==> src/rtl/pulse_train_gen.sv <==
// pulse_train_gen: BCD X.Y ms high/low times -> periodic waveform plus period-start strobe (option: PULSE_TRAIN_RESTART_EN).
// Latency: signal_out/signal_cycle change 1 clk after the tick edge that decides them.
// Backpressure: none; tick is a free-running strobe and en=0 parks the block in START.
module pulse_train_gen #(
  parameter int   CNT_W      = 7,
  parameter logic IDLE_LEVEL = 1'b0
) (
  input  logic        clk,
  input  logic        reset,
  input  logic        en,
  input  logic        tick,
  input  logic [15:0] tph,
  input  logic [15:0] tpl,
  output logic        signal_out,
  output logic        signal_cycle,
  output logic [1:0]  state
);

  typedef enum logic [1:0] {
    ST_START = 2'd0,
    ST_HIGH  = 2'd1,
    ST_LOW   = 2'd2,
    ST_IDLE  = 2'd3
  } state_t;

  state_t           state_q, state_d;
  logic [CNT_W-1:0] cnt_q, cnt_d;
  logic [CNT_W-1:0] sh_q, sh_d;
  logic [CNT_W-1:0] sl_q, sl_d;
  logic [CNT_W-1:0] dec_h, dec_l;
  logic             strobe_q, strobe_d;
  logic             ps;
  logic             abort;
  logic             unused_bits;

  function automatic logic [CNT_W-1:0] bcd_ticks(input logic [3:0] units, input logic [3:0] tenths);
    logic [CNT_W-1:0] u;
    logic [CNT_W-1:0] t;
    u = (units  > 4'd9) ? CNT_W'(9) : CNT_W'(units);
    t = (tenths > 4'd9) ? CNT_W'(9) : CNT_W'(tenths);
    return (u << 3) + (u << 1) + t;
  endfunction

  assign dec_h       = bcd_ticks(tph[11:8], tph[3:0]);
  assign dec_l       = bcd_ticks(tpl[11:8], tpl[3:0]);
  // Decimal point and the upper nibble of each digit byte carry no timing information.
  assign unused_bits = ^{tph[15:12], tph[7:4], tpl[15:12], tpl[7:4]};

`ifdef PULSE_TRAIN_RESTART_EN
  logic [CNT_W-1:0] dec_h_q, dec_l_q;

  always_ff @(posedge clk) begin
    if (!reset) begin
      dec_h_q <= '0;
      dec_l_q <= '0;
    end else begin
      dec_h_q <= dec_h;
      dec_l_q <= dec_l;
    end
  end

  // A running period is dropped back to START; the next tick then restarts with fresh values.
  assign abort = ((state_q == ST_HIGH) || (state_q == ST_LOW)) &&
                 ((dec_h_q != sh_q) || (dec_l_q != sl_q));
`else
  assign abort = 1'b0;
`endif

  always_comb begin
    state_d  = state_q;
    cnt_d    = cnt_q;
    sh_d     = sh_q;
    sl_d     = sl_q;
    strobe_d = 1'b0;
    ps       = 1'b0;
    if (tick) begin
      case (state_q)
        ST_START, ST_IDLE: ps = 1'b1;
        ST_HIGH: begin
          if (cnt_q != '0) begin
            cnt_d = cnt_q - CNT_W'(1);
          end else if (sl_q != '0) begin
            state_d = ST_LOW;
            cnt_d   = sl_q - CNT_W'(1);
          end else begin
            ps = 1'b1;
          end
        end
        ST_LOW: begin
          if (cnt_q != '0) cnt_d = cnt_q - CNT_W'(1);
          else             ps    = 1'b1;
        end
      endcase
    end
    // Period start: the only point where new tph/tpl values are accepted.
    if (ps) begin
      sh_d = dec_h;
      sl_d = dec_l;
      if ((dec_h == '0) && (dec_l == '0)) begin
        state_d = ST_IDLE;
        cnt_d   = '0;
      end else begin
        strobe_d = 1'b1;
        if (dec_h != '0) begin
          state_d = ST_HIGH;
          cnt_d   = dec_h - CNT_W'(1);
        end else begin
          state_d = ST_LOW;
          cnt_d   = dec_l - CNT_W'(1);
        end
      end
    end else if (abort) begin
      state_d = ST_START;
      cnt_d   = '0;
    end
  end

  always_ff @(posedge clk) begin
    if (!reset) begin
      state_q      <= ST_START;
      cnt_q        <= '0;
      sh_q         <= '0;
      sl_q         <= '0;
      strobe_q     <= 1'b0;
      signal_out   <= IDLE_LEVEL;
      signal_cycle <= 1'b0;
    end else if (!en) begin
      state_q      <= ST_START;
      cnt_q        <= '0;
      strobe_q     <= 1'b0;
      signal_out   <= IDLE_LEVEL;
      signal_cycle <= 1'b0;
    end else begin
      state_q      <= state_d;
      cnt_q        <= cnt_d;
      sh_q         <= sh_d;
      sl_q         <= sl_d;
      strobe_q     <= strobe_d;
      // Outputs follow the state decided on the previous edge, a fixed 1-clk lag from tick.
      signal_out   <= (state_q == ST_HIGH) ? 1'b1 :
                      (state_q == ST_LOW)  ? 1'b0 : IDLE_LEVEL;
      signal_cycle <= strobe_q;
    end
  end

  assign state = state_q;

endmodule

==> config.mk <==
export PLATFORM = asap7
export DESIGN_NAME = pulse_train_gen
export DESIGN_NICKNAME = d
export VERILOG_FILES = /design/src/rtl/pulse_train_gen.sv
export SDC_FILE = /design/constraint.sdc
export NUM_CORES = 1
export LEC_CHECK = 0
export BUFFER_PORTS_ARGS = -buffer_cell BUFx2_ASAP7_75t_R
export CAP_MARGIN = 20
export CORE_MARGIN = 1
export CORE_UTILIZATION = 52
export CORNER = TC
export CTS_CLUSTER_DIAMETER = 25
export DETAILED_ROUTE_END_ITERATION = 7
export MAX_ROUTING_LAYER = M5
export PLACE_DENSITY = 0.86
export REMOVE_ABC_BUFFERS = 1
export SKIP_CTS_REPAIR_TIMING = 1
export SYNTH_ARGS = -nofsm -noshare
export SYNTH_HDL_FRONTEND = slang
export SYNTH_SLANG_ARGS = --single-unit
==> constraint.sdc <==
# times in ps, capacitances in fF
create_clock -name clk -period 1040 [get_ports clk]
set_input_delay 52 -clock clk [delete_from_list [all_inputs] [get_ports clk]]
set_output_delay 52 -clock clk [all_outputs]
set_load 10 [all_outputs]
Word-level counts from Yosys, hierarchy flattened. Index checks and enable logic that the tools add are counted.

Register bits after elaboration: 19. Input port bits: 36. Output and inout port bits: 4. Word-level logic and storage cells: 67.

$add $sub $neg: 8. Order comparisons: 4. Equality and inequality tests: 6. Multiplexer cells: 26. Reduce and logical (&&, ||, !) cells: 17.

Operator list (number): $mux 7 (7); $sub 7x1->7 const B (4); $reduce_bool 7->1 (3); $gt 4x4->1 const B (4); $mux 4 (4); $add 7x4->7 (2); $add 7x5->7 (2); $logic_not 7->1 (2); $mux 2 (7); $pmux 7 s2 (1); $reduce_and 4->1 (2); $mux 1 (6); $reduce_bool 2->1 (3); $eq 2x2->1 const B (2); $ne 4x4->1 const B (1); $reduce_and 2->1 (2); $ne 3x3->1 const B (1); $pmux 1 s3 (1); $reduce_and 3->1 (1); $reduce_bool 3->1 (1); $eq 2x1->1 const B (1); $logic_not 2->1 (1); $ne 2x2->1 const B (1); $reduce_or 2->1 (1); $logic_and 1x1->1 (1).

Longest topological paths before layout. Gate-level depths: netlist of run 1.

Word-level depth: 8. Depth in mapped cells: 15. Depth with buffers taken out: 15.

Worst setup path before layout of run 1. Ideal clock, no wire load.

Kind: input port to flip-flop. Start: in tph[9]. End: reg cnt_q[2]. Setup time: 20.1 ps. Arrival: 524.6 ps. Required time: 1019.9 ps. Setup slack: 495.3 ps. Stages: 15. Path buffers: 0. Cells stage by stage: OA21x2 NOR2x1 FAx1 INVx1 FAx1 FAx1 NAND2x1 OR4x1 AO21x1 AO21x2 OA211x2 AND4x2 AOI21x1 AO221x1 OA211x2.

Word-level cells in the longest chain between the ends: 8. Elaborated cells between the ends (all ways): 11. Those cells by class: add/sub: 3; order compare: 1; mux: 4; reduce/logical: 3.

RTL lines: start: declaration (line 12) `input logic [15:0] tph,`; $gt 4x4->1 (line 39) `u = (units > 4'd9) ? CNT_W'(9) : CNT_W'(units);`; $mux 4 * (line 39); $add 7x5->7 * (line 41) `return (u << 3) + (u << 1) + t;`; $add 7x4->7 * (line 41); $sub 7x1->7 (tied with other cells) (line 106) `cnt_d = dec_h - CNT_W'(1);`; $mux 7 or $logic_and 1x1->1 (tied branches) (line 104, 99); $mux 7 * (line 99) `if ((dec_h == '0) && (dec_l == '0)) begin`; $mux 7 * (line 96) `if (ps) begin`; end signal: assignment (line 135) `cnt_q <= cnt_d;`; end: declaration (line 27) `logic [CNT_W-1:0] cnt_q, cnt_d;`.

Every way passes the cells marked *; elsewhere a longest branch is shown, timed or not. A chain may end at the register's enable or synchronous reset.

Worst setup path in the final report of run 1.
Start: in tph[10]. End: reg cnt_q[4].

The elaborated chain is that of the path after synthesis.

==> results of run 1 <==
## cells by family (layout without fill, tap and decap cells)
logic type	count (synthesis)	in the layout	share of synthesized area
compound gates	63	63	0.299
xor+xnor	19	19	0.125
fa+ha+maj	6	6	0.0501
buf+inv	33	57	0.0651
flops	19	19	0.227
simple gates	62	62	0.233
## worst max-delay path, delay by kind of cell
kind | cells | cell delay, ps
AO/OA/AOI/OAI | 7 | 221
adder cells (fa/ha/maj) | 3 | 156
buffers and inverters | 2 | 42
AND/OR/NAND/NOR | 4 | 109
## synthesized netlist by cell type
library cell  instances  area [um2]
AO21x2                1       0.102
NOR2x1                9       0.787
OAI21x1               1       0.117
OR4x1                 2       0.204
INVx1                26        1.14
OR3x1                 5       0.437
AND3x1                9       0.787
NAND2x1              22        1.92
INVx2                 4       0.233
AND4x2                2       0.233
AOI211x1              2       0.350
AO221x1               4       0.583
OR4x2                 1       0.117
BUFx2                 3       0.219
OA21x2               16        1.63
AO22x1                2       0.262
DFFHQNx1             19        5.54
XOR2x2                4       0.642
NOR3x1                1       0.160
AOI21x1               6       0.700
AND2x2                7       0.612
AND2x6                1       0.175
OR2x2                 3       0.262
XNOR2x1               1       0.175
AOI22x1               3       0.437
OA211x2              15        1.75
AO32x1                3       0.350
FAx1                  6        1.22
AO21x1                9       0.787
XNOR2x2              14        2.25
AO211x2               1       0.233
## report_power, final
group / switching, mW / internal [mW] / leakage (nW)
logic: 0.0156 / 0.0163 / 16.1
registers: 0.00155 / 0.0233 / 4.24
clock network: 0.00709 / 0.00700 / 0.512
## state kept, by name, summed over array words and instances, names as in the netlist
| name | flops |
|---|---|
| state | 2 |
| strobe_q | 1 |
| cnt_q | 7 |
| signal_cycle | 1 |
| signal_out | 1 |
| sl_q | 7 |
## how the worst max path moves through the flow
stage,from,to,slack (ps),cells after the start
floorplan,tph[9],cnt_q[2],495,15
global placement,tph[10],cnt_q[2],440,16
detailed placement,tph[10],cnt_q[4],437,16
CTS,tph[10],cnt_q[4],492,16
global route,tph[10],cnt_q[4],472,16
finish,tph[10],cnt_q[4],492,16
## routing by layer
metal,track usage,part of all wire
M3,0.143,0.51
M7,-,0
M2,0.145,0.40
M5,0.0206,0.028
M4,0.00745,0.053
M6,-,0
## through the flow
stage | cell area (um2) | cells | utilization | power, mW
detailed placement | 27.3 | 272 | 0.595 | 0.0578
global placement | 27.3 | 272 | 0.595 | 0.0575
global route | 27.8 | 276 | 0.604 | 0.0729
finish | 27.8 | 276 | 0.604 | 0.0709
floorplan | 24.2 | 199 | - | 0.0530
CTS | 27.8 | 276 | 0.604 | 0.0710
## area by class of cell
class	instances	share of cell area
Clock buffer	4	0.0152
Tap cell	50	0.0525
Inverter	30	0.0494
Sequential cell	19	0.200
Timing Repair Buffer	23	0.0604
Multi-Input combinational cell	150	0.623
==> impl_metrics.tcl, run 1 <==
set metrics [dict create \
    slowest_stage "FAx1" \
    insertion_delay_ps 47 \
    io_buffers 23 \
    crit_required_ps 1075 \
    grt_pass1_wl_um 682 \
    clk_path_buf_depth 2 \
    layout_common_cells "26 x INVx1, 26 x BUFx2, 22 x NAND2x1" \
    slew_viol_final 0 \
    cts_root_buf "BUFx2" \
    diodes 0 \
    area_growth_pct 13.7 \
    fp.coreArea_um2 45.9 \
    wl_m2_um 157 \
    finalSetupViolCount 0 \
    setup_ws_ps 492 \
    path_max_fanout 7 \
    num_rows 25 \
    hold_class "input pin to flip-flop" \
    synth.distinct_cells 31 \
    drc 0 \
    ant_nets 0 \
    grt_max_degree 12 \
    crit_path_end_kind "flip-flop" \
    vias_per_cell 6.34 \
    path_clk_slew_ps 34 \
    rr_startpoint "cnt_q[0]" \
    finClkSkew_ps 4.05 \
    grt_pass1_vias 1733 \
    avgSynthCellArea_um2 0.121 \
    hold_start "reset" \
    start_util 0.532 \
    overflow 0 \
    yosys_register_bits 19 \
    power.leakage_nw 20.9 \
    drive_gt1_frac 0.425 \
    syn_area_um2 24.4 \
    critPathKind "input pin to flip-flop" \
    ys_seq_area_frac 0.227 \
    gp_congestion 0.531 \
    status "completed" \
    cts_tree "built" \
    track_usage 0.0858 \
    register_area_um2 5.54 \
    power_density_nw_per_um2 2550 \
    htreeDepth 1 \
    drt_iter0_markers 73 \
    n_fill_cell 260 \
    crit_chain "BUFx2 > OA21x2 > NOR2x1 > FAx1 > INVx1 > FAx1 > FAx1 > NAND2x1 > OR4x1 > AO21x1 > AO21x2 > OA211x2 > AND4x2 > AOI21x1 > AO221x1 > OA211x2" \
    start_kind "input pin" \
    multiInputGateArea_um2 17.3 \
    reg2reg_slack_ps 672 \
    die_x_um 8.85 \
    cts_num_sinks 19 \
    die_h_um 8.85 \
    min_to "sl_q[0]" \
    ys_warn_count 1 \
    r2r-end "cnt_q[4]" \
    max_freq_mhz 1820 \
    worstRegToRegCells 9 \
    nets 269 \
    hold_slack_ps 28.7 \
    dp.final_hpwl_um 328 \
    synthCells 202 \
    drv_cap 0 \
    relSlewSlack 0.718 \
    worst_slew_pin_slew_ps 90.3 \
    hold_depth 2 \
    fin_crit_ps 548 \
    io_pins 40 \
    place_worst_setup_slack_ps 437 \
    wl_m4_um 21 \
    cpMostUsedCell "FAx1" \
    ir_drop_uv 611 \
    arrival_ps 584 \
    via_count 1750 \
    drtPass1Iterations 4 \
    wl_m3_um 202 \
    avgRoutedWirePerCell_um 1.42 \
    cts_buffers 3 \
    period_share 0.527 \
    rsz0062_at_grt "false" \
    crit_path_max_incr_delay_ps 75 \
    final.setup.tns_ps 0 \
    hold_viol 0 \
    drt_wl_total_um 393 \
    dieArea_um2 78.4 \
]
(Power assumes the default switching activity.)
==> inputs of run 2 (changes only) <==
--- a/config.mk
+++ b/config.mk
@@ -8,12 +8,12 @@
 export BUFFER_PORTS_ARGS = -buffer_cell BUFx2_ASAP7_75t_R
 export CAP_MARGIN = 20
 export CORE_MARGIN = 1
-export CORE_UTILIZATION = 52
+export CORE_UTILIZATION = 50
 export CORNER = TC
 export CTS_CLUSTER_DIAMETER = 25
 export DETAILED_ROUTE_END_ITERATION = 7
 export MAX_ROUTING_LAYER = M5
-export PLACE_DENSITY = 0.86
+export PLACE_DENSITY = 0.87
 export REMOVE_ABC_BUFFERS = 1
 export SKIP_CTS_REPAIR_TIMING = 1
 export SYNTH_ARGS = -nofsm -noshare
==> constraint.sdc (replaced) <==
# times in ps, capacitances in fF
create_clock -name clk -period 480 [get_ports clk]
set_input_delay 24 -clock clk [delete_from_list [all_inputs] [get_ports clk]]
set_output_delay 24 -clock clk [all_outputs]
set_load 10 [all_outputs]
==> run 2 against run 1 <==
Register-to-register slack lost 560 ps. Die area grew 3.1%. Sequential cell count is the same. Worst hold slack lost 26 ps. Clock skew shrank 0.72 ps. Highest routed layer unchanged. Clock-buffer cell count is the same. Utilization grew 4.2 points. Sequential power grew 120%. Largest power group unchanged. Critical path type unchanged.
==> impl_metrics.tcl, run 2 (synthesis results as in run 1) <==
set metrics [dict create \
    layout_common_cells "27 x BUFx3, 26 x INVx1, 24 x BUFx2" \
    stdcell_area_um2 30.2 \
    path_clk_slew_ps 32 \
    io_buffers 23 \
    drt_iter0_markers 47 \
    die_x_um 8.99 \
    avgRoutedWirePerCell_um 1.45 \
    rsz0062_at_grt "true" \
    overflow 0 \
    dieArea_um2 80.8 \
    fp.coreArea_um2 46.7 \
    grt_pass1_vias 1834 \
    nets 295 \
    status "completed" \
    crit_chain "BUFx12f > OA21x2 > NOR2x1 > FAx1 > INVx1 > FAx1 > FAx1 > NAND2x1 > OR4x1 > AO21x1 > AO21x2 > OA211x2 > AND4x2 > AOI21x1 > AO221x1 > OA211x2" \
    cpMostUsedCell "FAx1" \
    layout_commonest_cell "BUFx3" \
    max_freq_mhz 2100 \
    drc 0 \
    slowest_stage "FAx1" \
    via_count 1925 \
    diodes 0 \
    period_share 0.990 \
    drv_cap 0 \
    clk_path_buf_depth 2 \
    power_density_nw_per_um2 5180 \
    area_growth_pct 23.6 \
    crit_required_ps 515 \
    cts_root_buf "BUFx2" \
    vias_per_cell 6.37 \
    gp_congestion 0.562 \
    crit_path_max_incr_delay_ps 64 \
    arrival_ps 510 \
    htreeDepth 1 \
    final.setup.tns_ps 0 \
    hold_slack_ps 2.43 \
    fin_util 0.647 \
    setup_ws_ps 4.87 \
    dpl-instance-area_um2 29.3 \
    crit_path_end_kind "flip-flop" \
    drt_wl_total_um 439 \
    num_rows 25 \
    cts_num_sinks 19 \
    worst_slew_pin_slew_ps 91.2 \
    power.leakage_nw 24.3 \
    grt_pass1_wl_um 742 \
    die_h_um 8.99 \
    start_kind "input pin" \
    ant_nets 0 \
    insertion_delay_ps 46 \
    slew_viol_final 0 \
    track_usage 0.0929 \
    place_worst_setup_slack_ps -67.1 \
    io_pins 40 \
    drive_gt1_frac 0.484 \
    hold_viol 0 \
    critPathKind "input pin to flip-flop" \
    path_max_fanout 7 \
    relSlewSlack 0.715 \
    ir_drop_uv 1280 \
    hold_class "input pin to flip-flop" \
    grt_max_degree 11 \
    dp.final_hpwl_um 375 \
    finClkSkew_ps 3.33 \
    cts_buffers 3 \
    fin_crit_ps 475 \
    drtPass1Iterations 4 \
    cts_tree "built" \
    finalSetupViolCount 0 \
    start_util 0.523 \
]
==> run 2: critical path, delay by kind of cell <==
kind            cells  cell delay, ps
compound gates      7             203
fa+ha+maj           3             147
simple gates        4             101
buf+inv             2              33
==> run 2: power by group <==
part	switching, mW	total (mW)	internal, mW
Sequential	0.00340	0.0540	0.0506
Combinational	0.0361	0.0793	0.0432
Clock	0.0144	0.0229	0.00852
==> run 2: worst paths after layout <==
| check | from | endpoint | slack (ps) | depth (start not counted) |
|---|---|---|---|---|
| worst min register to register | strobe_q | signal_cycle | 48 | 1 |
| worst max-delay path | tph[10] | cnt_q[2] | 5 | 16 |
| worst max register to register | cnt_q[0] | cnt_q[2] | 116 | 9 |
| worst min-delay path | reset | sl_q[0] | 2 | 2 |
==> run 2: layout make-up <==
cell class / instances / area, um2
timing repair buffer: 49 / 4.23
fill: 263 / 16.5
clock buffer: 4 / 0.292
multi-input combinational: 150 / 17.3
sequential: 19 / 5.54
inverter: 30 / 1.37
tap: 50 / 1.46
==> run 2: stage by stage <==
step | cells | total power [mW]
CTS | 299 | 0.154
finish | 302 | 0.156
global placement | 295 | 0.133
detailed placement | 295 | 0.133
global route | 302 | 0.161
floorplan | 199 | 0.115
==> run 2: per-layer routing <==
layer	routed length (um)	part of all wire	vias to the layer above	track usage
M3	235	0.54	104	0.163
M5	10	0.023	0	0.0165
M2	161	0.37	1020	0.146
M1	-	-	785	-
M4	32	0.073	16	0.0147
M7	0	0	-	-
M6	0	0	0	-
==> inputs of run 3 (changes only) <==
--- a/config.mk
+++ b/config.mk
@@ -8,12 +8,12 @@
 export BUFFER_PORTS_ARGS = -buffer_cell BUFx2_ASAP7_75t_R
 export CAP_MARGIN = 20
 export CORE_MARGIN = 1
-export CORE_UTILIZATION = 50
+export CORE_UTILIZATION = 52
 export CORNER = TC
 export CTS_CLUSTER_DIAMETER = 25
 export DETAILED_ROUTE_END_ITERATION = 7
 export MAX_ROUTING_LAYER = M5
-export PLACE_DENSITY = 0.87
+export PLACE_DENSITY = 0.86
 export REMOVE_ABC_BUFFERS = 1
 export SKIP_CTS_REPAIR_TIMING = 1
 export SYNTH_ARGS = -nofsm -noshare
==> constraint.sdc (replaced) <==
# times in ps, capacitances in fF
create_clock -name clk -period 530 [get_ports clk]
set_input_delay 26.5 -clock clk [delete_from_list [all_inputs] [get_ports clk]]
set_output_delay 26.5 -clock clk [all_outputs]
set_load 10 [all_outputs]
==> run 3 against run 2 <==
Power is 12% lower. Global-route usage fell by 0.092 points. Die area decreased by 3.0%. Largest cell class unchanged. Largest power group unchanged.
==> impl_metrics.tcl, run 3 (synthesis results as in run 1) <==
set metrics [dict create \
    intPower_mw 0.0900 \
    cts_buffers 3 \
    relSlewSlack 0.712 \
    cpMostUsedCell "FAx1" \
    multiInputGateArea_um2 17.3 \
    drv_cap 0 \
    start_util 0.532 \
    crit_path_max_incr_delay_ps 65 \
    grt_pass1_wl_um 728 \
    cts_tree "built" \
    avgRoutedWirePerCell_um 1.42 \
    num_rows 25 \
    grt_pass1_vias 1812 \
    crit_required_ps 564 \
    dp.final_hpwl_um 356 \
    rsz0062_at_grt "false" \
    n_fill_cell 263 \
    area_growth_pct 20.3 \
    drt_wl_total_um 420 \
    nets 289 \
    arrival_ps 539 \
    power_density_nw_per_um2 4710 \
    via_count 1846 \
    ant_nets 0 \
    die_h_um 8.85 \
    dp.cells 292 \
    grt_max_degree 11 \
    drt_iter0_markers 49 \
    layout_commonest_cell "BUFx2" \
    slowest_stage "FAx1" \
    reg2reg_slack_ps 158 \
    switching_share 0.349 \
    worst_slew_pin_slew_ps 92.3 \
    start_kind "input pin" \
    cts_root_buf "BUFx2" \
    vias_per_cell 6.24 \
    io_buffers 23 \
    setup_ws_ps 24.5 \
    overflow 0 \
    path_max_fanout 7 \
    critPathKind "input pin to flip-flop" \
    register_area_um2 5.54 \
    final_cells 296 \
    path_clk_slew_ps 34 \
    layout_common_cells "27 x BUFx2, 26 x INVx1, 22 x NAND2x1" \
    period_share 0.954 \
    drc 0 \
    fp.coreArea_um2 45.9 \
    die_x_um 8.85 \
    fin_crit_ps 505 \
    power.leakage_nw 23.1 \
    drtPass1Iterations 4 \
    dieArea_um2 78.4 \
    p_switching_mw 0.0482 \
    hold_class "input pin to flip-flop" \
    place_worst_setup_slack_ps -27.7 \
    status "completed" \
    crit_path_end_kind "flip-flop" \
    p_comb_frac 0.496 \
    stdcell_area_um2 29.4 \
    finalSetupViolCount 0 \
    finClkSkew_ps 4.95 \
    drive_gt1_frac 0.472 \
    cts_num_sinks 19 \
    fin_util 0.640 \
    track_usage 0.0920 \
    dpl-instance-area_um2 29.1 \
    ir_drop_uv 1010 \
    gp_congestion 0.540 \
    clockPowerShare 0.150 \
    htreeDepth 1 \
    crit_chain "BUFx2 > OA21x2 > NOR2x1 > FAx1 > INVx1 > FAx1 > FAx1 > NAND2x1 > OR4x1 > AO21x1 > AO21x2 > OA211x2 > AND4x2 > AOI21x1 > AO221x1 > OA211x2" \
    slew_viol_final 0 \
    clk_path_buf_depth 2 \
    hold_viol 0 \
    io_pins 40 \
    insertion_delay_ps 47 \
    pwr-share-seq 0.354 \
    diodes 0 \
    max_freq_mhz 1980 \
]
-- run 3: cell types whose count changed in the layout (fill, tap and decap cells not counted) --
cell,before,now
BUFx6f,1,0
BUFx3,27,20
BUFx12f,1,0
BUFx2,24,27
-- run 3: worst max-delay path: cells and delay by family --
family / cells / cell delay, ps
AO/OA/AOI/OAI: 7 / 216
adder cells (fa/ha/maj): 3 / 148
buffers and inverters: 2 / 40
AND/OR/NAND/NOR: 4 / 106
-- run 3: path summary, 6_finish.rpt --
check	startpoint	end	depth (start not counted)
worst max-delay path	tph[10]	cnt_q[4]	16
worst min-delay path	reset	sl_q[0]	2
worst max register to register	cnt_q[0]	cnt_q[4]	9
worst min register to register	strobe_q	signal_cycle	1
-- run 3: area by class of cell --
type / instances / share of cell area
Inverter: 30 / 0.0467
Tap cell: 50 / 0.0496
Sequential cell: 19 / 0.189
Multi-Input combinational cell: 150 / 0.589
Timing Repair Buffer: 43 / 0.117
Clock buffer: 4 / 0.00993
-- run 3: metrics by stage --
step / setup TNS [ps] / power (mW) / hold slack (ps)
finish: 0 / 0.138 / 3.66
global placement: -110 / 0.118 / 50.0
floorplan: 0 / 0.104 / 28.4
global route: 0 / 0.142 / 2.79
CTS: 0 / 0.138 / 3.81
detailed placement: -154 / 0.119 / 49.9
-- run 3: metal layers --
metal | global-route usage | vias up | wire length [um]
M1 | - | 773 | -
M2 | 0.143 | 983 | 151
M3 | 0.164 | 75 | 233
M4 | 0.0181 | 15 | 29
M5 | 0.0123 | 0 | 6
M6 | - | 0 | 0
M7 | - | - | 0
-- run 3: power by group through the flow --
stage | Clock, mW | Sequential, mW | Combinational, mW
2_1_floorplan | 0 | 0.0504 | 0.0535
3_3_place_gp | 0 | 0.0507 | 0.0676
3_5_place_dp | 0 | 0.0507 | 0.0684
4_1_cts | 0.0207 | 0.0489 | 0.0686
5_1_grt | 0.0217 | 0.0491 | 0.0716
6_report | 0.0208 | 0.0489 | 0.0686
